==> src/rtl/alu_pkg.sv <==
// Shared ALU definitions: opcode encodings, default width and shifter modes.
// Imported by alu_unit, alu_shifter and the control unit.
package alu_pkg;

  localparam int WIDTH_DEFAULT = 16;

  localparam logic [3:0] ALU_ADD   = 4'b0000;
  localparam logic [3:0] ALU_SUB   = 4'b0001;
  localparam logic [3:0] ALU_AND   = 4'b0010;
  localparam logic [3:0] ALU_OR    = 4'b0011;
  localparam logic [3:0] ALU_XOR   = 4'b0100;
  localparam logic [3:0] ALU_SLL   = 4'b0101;
  localparam logic [3:0] ALU_SRL   = 4'b0110;
  localparam logic [3:0] ALU_SRA   = 4'b0111;
  localparam logic [3:0] ALU_SLT   = 4'b1000;
  localparam logic [3:0] ALU_SLTU  = 4'b1001;
  localparam logic [3:0] ALU_PASSB = 4'b1010;
  localparam logic [3:0] ALU_PASSA = 4'b1011;

  typedef enum logic [1:0] {
    SH_SLL  = 2'b00,
    SH_SRL  = 2'b01,
    SH_SRA  = 2'b10,
    SH_PASS = 2'b11
  } shift_mode_e;

endpackage

==> src/rtl/alu_shifter.sv <==
// Barrel shifter for SLL / SRL / SRA; only the low 4 bits of the amount are used.
module alu_shifter
  import alu_pkg::*;
#(
  parameter int WIDTH = WIDTH_DEFAULT
) (
  input  logic [WIDTH-1:0] din,
  input  logic [3:0]       shamt,
  input  logic [1:0]       mode,
  output logic [WIDTH-1:0] dout
);

  always_comb begin
    dout = din;
    case (shift_mode_e'(mode))
      SH_SLL:  dout = din << shamt;
      SH_SRL:  dout = din >> shamt;
      SH_SRA:  dout = $signed(din) >>> shamt;
      default: dout = din;
    endcase
  end

endmodule

==> src/rtl/alu_unit.sv <==
// 16-bit datapath ALU with zero/positive flags. Combinational by default;
// defining ALU_OUT_REG_EN registers out/zero/pos for one cycle of latency.
module alu_unit
  import alu_pkg::*;
#(
  parameter int WIDTH = WIDTH_DEFAULT,
  parameter int OPW   = 4
) (
  input  logic             clock,
  input  logic             reset,
  input  logic [OPW-1:0]   inst_id,
  input  logic [WIDTH-1:0] in0,
  input  logic [WIDTH-1:0] in1,
  output logic [WIDTH-1:0] out,
  output logic             zero,
  output logic             pos
);

  logic [WIDTH-1:0] out_d;
  logic             zero_d;
  logic             pos_d;
  logic [WIDTH-1:0] shift_res;
  logic [1:0]       sh_mode;
  logic             slt_w;
  logic             sltu_w;

  always_comb begin
    sh_mode = SH_PASS;
    case (inst_id)
      ALU_SLL: sh_mode = SH_SLL;
      ALU_SRL: sh_mode = SH_SRL;
      ALU_SRA: sh_mode = SH_SRA;
      default: sh_mode = SH_PASS;
    endcase
  end

  alu_shifter #(
    .WIDTH (WIDTH)
  ) u_shifter (
    .din   (in0),
    .shamt (in1[3:0]),
    .mode  (sh_mode),
    .dout  (shift_res)
  );

  assign slt_w  = $signed(in0) < $signed(in1);
  assign sltu_w = in0 < in1;

  always_comb begin
    out_d = '0;
    case (inst_id)
      ALU_ADD:   out_d = in0 + in1;
      ALU_SUB:   out_d = in0 - in1;
      ALU_AND:   out_d = in0 & in1;
      ALU_OR:    out_d = in0 | in1;
      ALU_XOR:   out_d = in0 ^ in1;
      ALU_SLL,
      ALU_SRL,
      ALU_SRA:   out_d = shift_res;
      ALU_SLT:   out_d = WIDTH'(slt_w);
      ALU_SLTU:  out_d = WIDTH'(sltu_w);
      ALU_PASSB: out_d = in1;
      ALU_PASSA: out_d = in0;
      default:   out_d = '0;
    endcase
  end

  // Flags derive from the same pre-register result so they stay coherent with out.
  always_comb begin
    zero_d = (out_d == '0);
    pos_d  = ~out_d[WIDTH-1] & (out_d != '0);
  end

`ifdef ALU_OUT_REG_EN
  logic [WIDTH-1:0] out_q;
  logic             zero_q;
  logic             pos_q;

  always_ff @(posedge clock or posedge reset) begin
    if (reset) begin
      out_q  <= '0;
      zero_q <= 1'b0;
      pos_q  <= 1'b0;
    end else begin
      out_q  <= out_d;
      zero_q <= zero_d;
      pos_q  <= pos_d;
    end
  end

  assign out  = out_q;
  assign zero = zero_q;
  assign pos  = pos_q;
`else
  logic unused_clock;
  assign unused_clock = clock;

  // Reset masks the flags too, so zero reads low even though out is 0.
  assign out  = reset ? '0 : out_d;
  assign zero = ~reset & zero_d;
  assign pos  = ~reset & pos_d;
`endif

endmodule

==> config.mk <==
export PLATFORM = ihp-sg13g2
export DESIGN_NAME = alu_unit
export DESIGN_NICKNAME = d
export VERILOG_FILES = /design/src/rtl/alu_pkg.sv /design/src/rtl/alu_shifter.sv /design/src/rtl/alu_unit.sv
export SDC_FILE = /design/constraint.sdc
export NUM_CORES = 1
export LEC_CHECK = 0
export ABC_AREA = 0
export ABC_CLOCK_PERIOD_IN_PS = 1960
export BUFFER_PORTS_ARGS = -buffer_cell sg13g2_buf_4
export CAP_MARGIN = 20
export CORE_MARGIN = 22
export CORE_UTILIZATION = 40
export DETAILED_ROUTE_END_ITERATION = 16
export PLACE_DENSITY = 0.58
export SYNTH_ARGS = -nofsm -noshare
export SYNTH_HDL_FRONTEND = slang
export SYNTH_SLANG_ARGS = --single-unit
==> constraint.sdc <==
create_clock -name vclk -period 1.96
set_input_delay 0.196 -clock vclk [all_inputs]
set_output_delay 0.196 -clock vclk [all_outputs]
set_load 0.01 [all_outputs]
# Word-level counts from Yosys, hierarchy flattened
# Cells that the tools add are included.
# classes
addsub	2
n_lt_le_gt_ge	2
n_eq_ne	13
shifts	3
n_mux	4
n_bitwise	8
reduce_logical	5
# ops
operator	n
16-bit one-hot mux with 10 select lines	1
16-bit one-hot mux with 3 select lines	1
16-bit less-than comparator	2
16-bit adder	1
16-bit AND	1
4-bit by 3-bit == test with 1-bit output, second input constant	4
4-bit == test, second input constant	4
16-bit logical NOT	1
16-bit 2-to-1 mux	1
16-bit bitwise OR	1
16-bit nonzero test	1
16-bit by 4-bit left shift with 16-bit output	1
16-bit by 4-bit >> shifter with 16-bit output	1
16-bit by 4-bit >>> shifter with 16-bit output	1
16-bit subtractor	1
16-bit bitwise XOR	1
4-bit by 2-bit == test with 1-bit output, second input constant	2
2-bit one-hot mux with 3 select lines	1
4-bit by 1-bit == test with 1-bit output, second input constant	1
4-bit logical NOT	1
1-bit AND	3
3-bit OR reduction	1
2-bit by 1-bit == test with 1-bit output, second input constant	1
2-bit == test, second input constant	1
2 further kinds	3
# totals
regBits	0
input_bits	38
output_inout_bits	18

# Logic depth before layout (Yosys ltp)
# Gate-level depths: netlist of run 1.
# logic_depth
ltp_word	8
mapped_depth	15
mapped_depth_nobuf	11

# Cells and area by module
# From an unflattened synthesis of run 1, not the netlist that was laid out.
# unflattened
hier_cells	779
hier_area_um2	8375.6
# by_module_without_submodules
module	instances	cells_each	area_each_um2	seq_area_each_um2
alu_unit	1	546	5342.5	0.0
alu_shifter	1	233	3033.1	0.0

# Worst setup path before layout of run 1
# No wires, ideal clock.
# synth_path
path_kind	input to output
from	input in1[0]
to	output zero
t_arrival_ps	1781
required_ps	1764
setup_slack_ps	-17
cell_stages	13
path_cell_list	buf_8 buf_16 mux4_1 mux2_1 mux2_1 a221oi_1 o21ai_1 nor2_1 nand4_1 nor3_1 and4_1 and4_1 and3_1
# synth_between
elab_chain_len	5
elab_cells_between_ends	14
classes_between	add/sub: 2; order compare: 2; shift: 3; mux: 2; bitwise: 4; reduce/logical: 1
# synth_rtl
item	line_no	source
start: declaration	alu_unit.sv:13	input logic [WIDTH-1:0] in1,
parallel branches: the longest is 2 deep, another holds 16-bit subtractor	n/a	
16-bit one-hot mux with 10 select lines (*)	alu_unit.sv:51	case (inst_id)
16-bit logical NOT (*)	alu_unit.sv:70	zero_d = (out_d == '0);
1-bit AND (*)	alu_unit.sv:100	assign zero = ~reset & zero_d;
end: declaration	alu_unit.sv:15	output logic zero,
# Mark *: on every way between the ends.

# Worst setup path in the final report of run 1
# Same ends and word-level chain as after synthesis.

==> results of run 1 <==
cell type report:
class / count / share of cell area [%]
Multi-Input combinational cell: 577 / 60.70
Inverter: 26 / 1.324
Timing Repair Buffer: 411 / 37.98
placed cells by master (no fill, tap or decap), types with 19 or more instances in the layout:
| cell | synthesis | routed |
|---|---|---|
| nor2b_1 | 25 | 24 |
| a221oi_1 | 21 | 21 |
| mux2_1 | 39 | 39 |
| buf_1 | 43 | 277 |
| buf_4 | 5 | 47 |
| nand2_1 | 48 | 45 |
| mux4_1 | 19 | 19 |
| inv_1 | 26 | 25 |
| buf_2 | 31 | 51 |
| o21ai_1 | 91 | 91 |
| buf_8 | 7 | 31 |
| nor2_1 | 81 | 70 |
| nand2b_1 | 26 | 26 |
| a21oi_1 | 61 | 50 |
| nor3_1 | 28 | 22 |
power groups by stage:
stage / Sequential [W] / Combinational (W) / Clock, W
3_3_place_gp: 0 / 0.000910 / 0
5_1_grt: 0 / 0.00115 / 0
4_1_cts: 0 / 0.00101 / 0
3_5_place_dp: 0 / 0.000930 / 0
2_1_floorplan: 0 / 0.000559 / 0
worst max path at each step:
stage	depth (start not counted)	end	start
2_1_floorplan	13	zero	in1[0]
3_3_place_gp	14	zero	in1[0]
3_5_place_dp	14	zero	in1[0]
4_1_cts	16	zero	in1[0]
5_1_grt	14	zero	in1[0]
6_report	15	zero	in1[0]
through the flow:
step                      cell area [sq um]  setup TNS, ns  hold WS (ns)
after global placement                 9945         -1.521        0.5786
after CTS                             10570         -1.746        0.5945
after floorplan                        7408              0        0.5839
after detailed placement               9952         -2.190        0.5944
after global routing                  10830         -3.996        0.6099
final                                 10830         -2.414        0.5940
kinds of logic after synthesis:
group           after synthesis
simple gates                296
compound gates              207
xor+xnor                     16
buf+inv                     113
mux                          58
layer usage:
layer   up-vias  global-route usage (%)  wire length, um
Metal1     3118                       -                -
Metal2     2960                   26.57            12680
Metal3      379                   15.89            11250
Metal4        4                  0.5908             2299
Metal5        -                       0               35
timing repair:
| action | CTS | global route |
|---|---|---|
| setup endpoints to repair | 12 | 15 |
| setup buffers | 37 | 21 |
| hold buffers | 0 | 0 |
| pin swaps | 48 | 33 |
| resized for setup | 50 | 36 |
==> run_results.csv, run 1 <==
group,metric,value,unit
worst_setup_path,endpoint_kind,"output pin",
sta,drv_fanout,0,
floorplan,initial_core_util,41.22,%
floorplan,fp.dieW,180.1,um
run,cap_violations,0,
detailed_routing,drtIter0Drc,502,
worst_setup_path,worst_ep_arrival_time,2.17,ns
detailed_routing,vias_per_cell,6.372,
worst_setup_path,crit_family,"multiplexers",
sta,timing.slew.headroom,87.14,%
synthesis,syn_area_per_cell,10.74,sq um
global_route,grt_pass1_wl,40670,um
worst_setup_path,crit_type,"in -> out",
global_route,grt_pass1_vias,6164,
synthesis,yosysWarningCount,1,
synthesis,synth_comb_area_leader,"simple AND/OR/NAND/NOR gates",
detailed_routing,wl_per_cell,25.90,um
outcome,violations,"setup timing",
sta,worst_slew_pin_slew,0.3224,ns
synthesis,synth_common_cells,"91 x o21ai_1, 81 x nor2_1, 61 x a21oi_1",
place,port_buffers,55,
floorplan,core-area,0.01797,sq mm
power,p_comb_share,100.0,%
worst_setup_path,crit_top_cell,"mux2_1",
power,internal_power,0.0005445,W
worst_setup_path,cp.required,1.76,ns
sta,worst_slack,-0.4022,ns
floorplan,die_h,180.1,um
synthesis,synth_cell_types,33,
detailed_routing,via_count,6461,
cells_and_area,fillers,1089,
global_route,grt_max_degree,9,
worst_setup_path,crit_buf_inv,4,
place,dp_cells,972,
synthesis,synth_area,0.007408,sq mm
worst_hold_path,hold_depth,3,
detailed_routing,ant_nets,0,
power,p_leak,511.4,nW
worst_setup_path,worstPathMaxFanout,7,
floorplan,num_io_pins,56,
power,power-top-group,"combinational cells",
sta,fmax,0.4233,GHz
place,post-place-ws,-0.4156,ns
power,power.total,0.001071,W
worst_setup_path,path_cells,"buf_16 > buf_16 > mux4_1 > mux2_1 > mux2_1 > a221oi_1 > buf_2 > nand3b_1 > a21oi_2 > mux2_1 > a21oi_1 > nor2b_1 > and4_1 > and3_1 > buf_8",
synthesis,synth_top_cell_by_area,"o21ai_1",
synthesis,syn_inst,690,
cells_and_area,area_growth,46.19,%
global_route,antenna_found_initial,0,
synthesis,synth_xor_area_share,3.135,%
power,ir_drop,0.001527,V
cells_and_area,multiInputGateArea,0.006574,sq mm
worst_hold_path,holdPathEnd,"out[14]",
cells_and_area,fin_util,60.26,%
sta,fin_crit,2.362,ns
synthesis,syn-num-nets,728,
worst_hold_path,hp-start,"reset",
worst_setup_path,crit_path_top_delay_cell,"mux4_1",
sta,period_share,120.5,%
cells_and_area,clock_buffers,0,
floorplan,die_area,0.03243,sq mm
power,swShare,49.13,%
sta,rsz0062_at_grt,"true",
floorplan,taps,0,
sta,finalSetupViolCount,13,
power,p_seq_share,0,%
synthesis,synth-compound-area-share,28.16,%
synthesis,synth-simple-area-share,35.64,%
place,place_congestion,0.5696,
synthesis,synth_seq_area_share,0,%
sta,slew_viol_final,0,
sta,finalHoldViolCount,0,
synthesis,netlist.area_leader.share,11.14,%
cells_and_area,drive_above_1_share,17.36,%
synthesis,synthMuxAreaShare,19.33,%
global_route,grt.total_usage,10.43,%
outcome,status,"finished, violations left",
cells_and_area,antenna_cells,0,
worst_setup_path,cp-start-kind,"input pin",
cells_and_area,nets,1054,
global_route,grt_overflow_total,0,
power,power_density,98.93,mW/mm^2
power,powerSeq,0,W
power,powerComb,0.00107,W
place,dp_hpwl,22180,um
cells_and_area,regArea,0,sq um
floorplan,fp-row-count,35,
detailed_routing,wl,26260,um
power,p_sw,0.0005264,W
detailed_routing,dr.pass1.iters,5,
worst_hold_path,hold_path_class,"in -> out",
synthesis,yosysMostFrequentCell,"o21ai_1",
cells_and_area,fin_cells,1014,
detailed_routing,drc,0,
synthesis,synth.area.top_cells,"o21ai_1 11%, mux4_1 9.8%, mux2_1 9.6%",
cells_and_area,seq_cell_count,0,
worst_setup_path,slowest_delay,0.25,ns
No activity file was read; power rests on OpenSTA's default activity.
==> run 2, diff against run 1 <==
--- a/config.mk
+++ b/config.mk
@@ -10,9 +10,9 @@
 export BUFFER_PORTS_ARGS = -buffer_cell sg13g2_buf_4
 export CAP_MARGIN = 20
 export CORE_MARGIN = 22
-export CORE_UTILIZATION = 40
+export CORE_UTILIZATION = 46
 export DETAILED_ROUTE_END_ITERATION = 16
-export PLACE_DENSITY = 0.58
+export PLACE_DENSITY = 0.65
 export SYNTH_ARGS = -nofsm -noshare
 export SYNTH_HDL_FRONTEND = slang
 export SYNTH_SLANG_ARGS = --single-unit
==> run 2 against run 1 <==
Compared with the run above: the flow still finishes with violations (setup timing); non-clock buffer count down 13; via count up 0.74%; hold slack worse by 0.0055 ns; flip-flop and latch count unchanged; sequential share of layout area unchanged; global-route usage up 1.1 points; cell count down 1.3%; maximum frequency up 0.15%; highest routed layer unchanged.
==> run_results.csv, run 2 (synthesis results as in run 1) <==
group,metric,value,unit
outcome,status,"finished, violations left",
outcome,violations,"setup timing",
worst_setup_path,worstPathMaxFanout,5,
detailed_routing,wl,25840,um
sta,fmax,0.4240,GHz
sta,rsz0062_at_grt,"true",
worst_setup_path,cp.required,1.76,ns
sta,finalHoldViolCount,0,
sta,timing.slew.headroom,86.12,%
sta,fin_crit,2.359,ns
global_route,grt_overflow_total,0,
power,internal_power,0.0005096,W
floorplan,die_area,0.02921,sq mm
power,p_seq_share,0,%
worst_setup_path,crit_type,"in -> out",
global_route,grt.total_usage,11.56,%
sta,finalSetupViolCount,12,
detailed_routing,drc,0,
power,ir_drop,0.002305,V
power,swShare,50.39,%
sta,worst_slew_pin_slew,0.3481,ns
global_route,grt_max_degree,9,
worst_setup_path,cp-start-kind,"input pin",
power,powerSeq,0,W
sta,drv_fanout,0,
cells_and_area,fin_util,66.63,%
global_route,grt_pass1_vias,6031,
cells_and_area,clock_buffers,0,
cells_and_area,regArea,0,sq um
power,power_density,97.60,mW/mm^2
floorplan,core-area,0.01581,sq mm
place,dp_hpwl,22080,um
floorplan,fp.dieW,170.9,um
cells_and_area,area_growth,42.17,%
power,p_sw,0.0005179,W
worst_setup_path,crit_family,"compound AO/OA/AOI/OAI gates",
worst_setup_path,path_cells,"buf_16 > a21o_1 > a221oi_1 > buf_2 > buf_2 > nor3_2 > o21ai_1 > a22oi_1 > mux2_1 > nand2_2 > a221oi_1 > nor2b_1 > and4_2 > and3_1 > buf_8",
place,place_congestion,0.5546,
cells_and_area,final_cell_mix,"272 x buf_1, 91 x o21ai_1, 74 x nor2_1",
detailed_routing,ant_nets,0,
power,p_comb_share,100.0,%
floorplan,initial_core_util,46.87,%
place,post-place-ws,-0.4393,ns
worst_setup_path,endpoint_kind,"output pin",
place,placed_cell_area,0.009983,sq mm
global_route,antenna_found_initial,0,
cells_and_area,fillers,897,
clock_network,postCtsHoldBufs,0,
floorplan,fp-row-count,33,
cells_and_area,nets,1041,
worst_setup_path,crit_path_top_delay_cell,"and4_2",
detailed_routing,dr.pass1.iters,5,
detailed_routing,vias_per_cell,6.502,
cells_and_area,antenna_cells,0,
place,port_buffers,55,
power,p_leak,394.5,nW
detailed_routing,wl_per_cell,25.82,um
global_route,grt_pass1_wl,39500,um
floorplan,die_h,170.9,um
detailed_routing,via_count,6509,
cells_and_area,fin_area,0.01053,sq mm
sta,slew_viol_final,0,
sta,period_share,120.3,%
sta,worst_slack,-0.3986,ns
worst_hold_path,hold_path_class,"in -> out",
floorplan,num_io_pins,56,
floorplan,taps,0,
cells_and_area,drive_above_1_share,16.28,%
power,power-top-group,"combinational cells",
sta,holdWs,0.5884,ns
worst_setup_path,crit_buf_inv,4,
power,powerComb,0.00103,W
worst_setup_path,worst_ep_arrival_time,2.16,ns
run,cap_violations,0,
cells_and_area,final_common_cell,"buf_1",
worst_setup_path,slowest_delay,0.22,ns
cells_and_area,seq_cell_count,0,
detailed_routing,drtIter0Drc,507,
## run 2: cell count changes in the layout (fill, tap and decap cells not counted), sizes merged
| cell | before | now |
|---|---|---|
| buf | 411 | 398 |
## run 2: cell type report
class                           count  area [sq um]  area share, %
Inverter                           26         141.5          1.344
Timing Repair Buffer              398          3841          36.47
Multi-Input combinational cell    577          6550          62.19
## run 2: routing by layer
metal | GRT usage (%) | vias up | wire length (um)
Metal1 | - | 3088 | -
Metal2 | 29.79 | 2935 | 12230
Metal3 | 17.39 | 478 | 10940
Metal4 | 0.5971 | 8 | 2618
Metal5 | 0 | - | 55
## run 2: worst paths after layout
path	to	from	slack [ns]	cells past startpoint
max	zero	in0[0]	-0.40	15
min	out[14]	reset	0.59	3
## run 2: repair_timing
action                                  CTS  global route
endpoints found under the setup margin   12            14
setup buffers                            20            11
pin swaps                                37            38
gates resized for setup                  39            26
gates cloned                              0             0
## run 2: power by group through the flow
stage          sequential (W)  clock, W  combinational (W)
2_1_floorplan               0         0           0.000559
3_3_place_gp                0         0           0.000903
3_5_place_dp                0         0           0.000929
4_1_cts                     0         0           0.000980
5_1_grt                     0         0            0.00110
## run 2: per-stage QoR
| step | instances | total power, W | TNS [ns] |
|---|---|---|---|
| floorplan | 690 | 0.0005591 | 0 |
| global placement | 982 | 0.0009033 | -1.824 |
| detailed placement | 983 | 0.0009290 | -2.277 |
| CTS | 1000 | 0.0009804 | -1.736 |
| global route | 1001 | 0.001102 | -3.406 |
| finish | 1001 | 0.001028 | -1.782 |
==> run 3, diff against run 2 <==
--- a/config.mk
+++ b/config.mk
@@ -5,14 +5,14 @@
 export SDC_FILE = /design/constraint.sdc
 export NUM_CORES = 1
 export LEC_CHECK = 0
-export ABC_AREA = 0
+export ABC_AREA = 1
 export ABC_CLOCK_PERIOD_IN_PS = 1960
 export BUFFER_PORTS_ARGS = -buffer_cell sg13g2_buf_4
 export CAP_MARGIN = 20
 export CORE_MARGIN = 22
 export CORE_UTILIZATION = 46
 export DETAILED_ROUTE_END_ITERATION = 16
-export PLACE_DENSITY = 0.65
+export PLACE_DENSITY = 0.66
 export SYNTH_ARGS = -nofsm -noshare
 export SYNTH_HDL_FRONTEND = slang
 export SYNTH_SLANG_ARGS = --single-unit
==> run 3 against run 2 <==
Compared with the run above: the flow still finishes with violations (setup timing); critical path depth is 12 higher; flip-flop and latch count did not move; sequential share of layout area did not move; cell count up 7.9%; core utilization is 8.1 points higher; combinational power down 18%; final area down 6.5%; worst setup slack got worse by 0.14 ns; largest power group unchanged.
==> run_results.csv, run 3 <==
group,metric,value,unit
detailed_routing,wl_metal2,10470,um
cells_and_area,antenna_cells,0,
synthesis,synth_top_cell_by_area,"nand2_1",
sta,slew_viol_final,0,
sta,finalHoldViolCount,0,
place,placed_cell_area,0.008874,sq mm
place,port_buffers,55,
floorplan,die_area,0.02578,sq mm
floorplan,core-area,0.01317,sq mm
detailed_routing,wl,23770,um
worst_hold_path,hold_path_class,"in -> out",
floorplan,fp.dieW,160.6,um
synthesis,yosysMostFrequentCell,"nand2_1",
power,powerComb,0.000846,W
global_route,antenna_found_initial,0,
run,cap_violations,0,
power,power_density,85.92,mW/mm^2
sta,drv_fanout,0,
synthesis,syn-num-nets,767,
sta,rsz0062_at_grt,"true",
synthesis,netlist.area_leader.share,16.03,%
worst_setup_path,crit_path_top_delay_cell,"a22oi_1",
cells_and_area,final_common_cell,"buf_1",
place,dp_cells,1028,
place,place_congestion,0.6239,
power,p_seq_share,0,%
cells_and_area,fin_util,74.78,%
cells_and_area,fin_cells,1080,
cells_and_area,multiInputGateArea,0.005470,sq mm
power,swShare,54.21,%
sta,fin_crit,2.496,ns
global_route,grt_overflow_total,0,
power,ir_drop,0.001825,V
global_route,grt_pass1_wl,36360,um
floorplan,num_io_pins,56,
synthesis,synth_cell_types,31,
sta,worst_slack,-0.5363,ns
detailed_routing,dr_wl_metal4,3669,um
floorplan,fp-row-count,30,
detailed_routing,via_count,6598,
global_route,grt_max_degree,9,
sta,timing.slew.headroom,87.47,%
power,powerSeq,0,W
cells_and_area,regArea,0,sq um
global_route,grt_pass1_vias,5907,
detailed_routing,vias_per_cell,6.109,
worst_setup_path,cp.required,1.76,ns
worst_setup_path,endpoint_kind,"output pin",
power,p_comb_share,100.0,%
outcome,status,"finished, violations left",
sta,tns,-2.439,ns
detailed_routing,ant_nets,0,
synthesis,synth_area,0.006249,sq mm
synthesis,synth_seq_area_share,0,%
outcome,violations,"setup timing",
sta,worst_slew_pin_slew,0.3141,ns
floorplan,taps,0,
global_route,grt.total_usage,11.68,%
power,power-top-group,"combinational cells",
sta,finalSetupViolCount,9,
synthesis,synth_common_cells,"138 x nand2_1, 101 x inv_1, 94 x nor2_1",
cells_and_area,clock_buffers,0,
cells_and_area,nets,1120,
worst_setup_path,slowest_delay,0.12,ns
detailed_routing,dr.pass1.iters,5,
worst_setup_path,worstPathMaxFanout,5,
synthesis,synth.area.top_cells,"nand2_1 16%, nor2_1 11%, a21oi_1 9.3%",
cells_and_area,seq_cell_count,0,
power,p_leak,274.5,nW
synthesis,yosysWarningCount,1,
worst_setup_path,cp-start-kind,"input pin",
floorplan,initial_core_util,47.44,%
cells_and_area,final_cell_mix,"297 x buf_1, 114 x nand2_1, 99 x inv_1",
cells_and_area,drive_above_1_share,20.37,%
detailed_routing,wl_per_cell,22.01,um
place,dp_hpwl,19290,um
detailed_routing,drtIter0Drc,617,
floorplan,die_h,160.6,um
synthesis,syn_inst,729,
sta,holdWs,0.5931,ns
cells_and_area,area_growth,57.64,%
worst_setup_path,crit_type,"in -> out",
detailed_routing,wl_metal3,9442,um
power,internal_power,0.0003873,W
cells_and_area,fin_area,0.009850,sq mm
detailed_routing,drc,0,
worst_setup_path,worst_ep_arrival_time,2.30,ns
cells_and_area,fillers,713,
synthesis,syn_area_per_cell,8.572,sq um
sta,fmax,0.4006,GHz
sta,period_share,127.4,%
power,p_sw,0.0004588,W
==> run 3: power by group through the flow <==
stage / Sequential, W / Combinational (W) / Clock [W]
floorplan: 0 / 0.000402 / 0
global placement: 0 / 0.000693 / 0
detailed placement: 0 / 0.000711 / 0
CTS: 0 / 0.000770 / 0
global route: 0 / 0.000918 / 0
==> run 3: routing by layer <==
metal | up-vias | part of all wire (%) | global-route usage, %
Metal1 | 3086 | - | -
Metal5 | - | 0.80 | 0
Metal4 | 19 | 15 | 0.9531
Metal2 | 2862 | 44 | 30.74
Metal3 | 631 | 40 | 16.84
==> run 3: final cells by class <==
type / instances / area share [%]
timing repair buffer: 387 / 37.70
inverter: 113 / 6.760
multi-input combinational: 580 / 55.54
==> run 3: logic make-up after synthesis <==
group	Yosys count	share of synthesized area, %
AND/OR/NAND/NOR	405	54.28
XOR/XNOR	6	1.394
buffers and inverters	149	16.96
AO/OA/AOI/OAI	164	25.92
multiplexers	5	1.452
==> run 3: worst paths after layout <==
path / to / slack, ns / cells past startpoint / start
max: pos / -0.54 / 27 / in1[0]
min: out[7] / 0.59 / 3 / reset
==> run 3: repair_timing <==
item / 4_1_cts / 5_1_grt
hold buffers: 0 / 0
setup buffers: 40 / 51
pin swaps: 29 / 47
resized for setup: 43 / 51
hold endpoints to repair: 0 / 0
endpoints found under the setup margin: 9 / 11
==> run 3: metrics by stage <==
step,setup slack [ns],total power [W]
6_report,-0.5363,0.0008463
3_3_place_gp,-0.4339,0.0006928
4_1_cts,-0.3522,0.0007696
2_1_floorplan,-0.01334,0.0004024
5_1_grt,-0.6471,0.0009182
3_5_place_dp,-0.4770,0.0007114
==> run 3: critical path: cells and delay by family <==
family / cells / cell delay, ns
AO/OA/AOI/OAI: 4 / 0.37
buffers and inverters: 7 / 0.56
AND/OR/NAND/NOR: 16 / 1.19
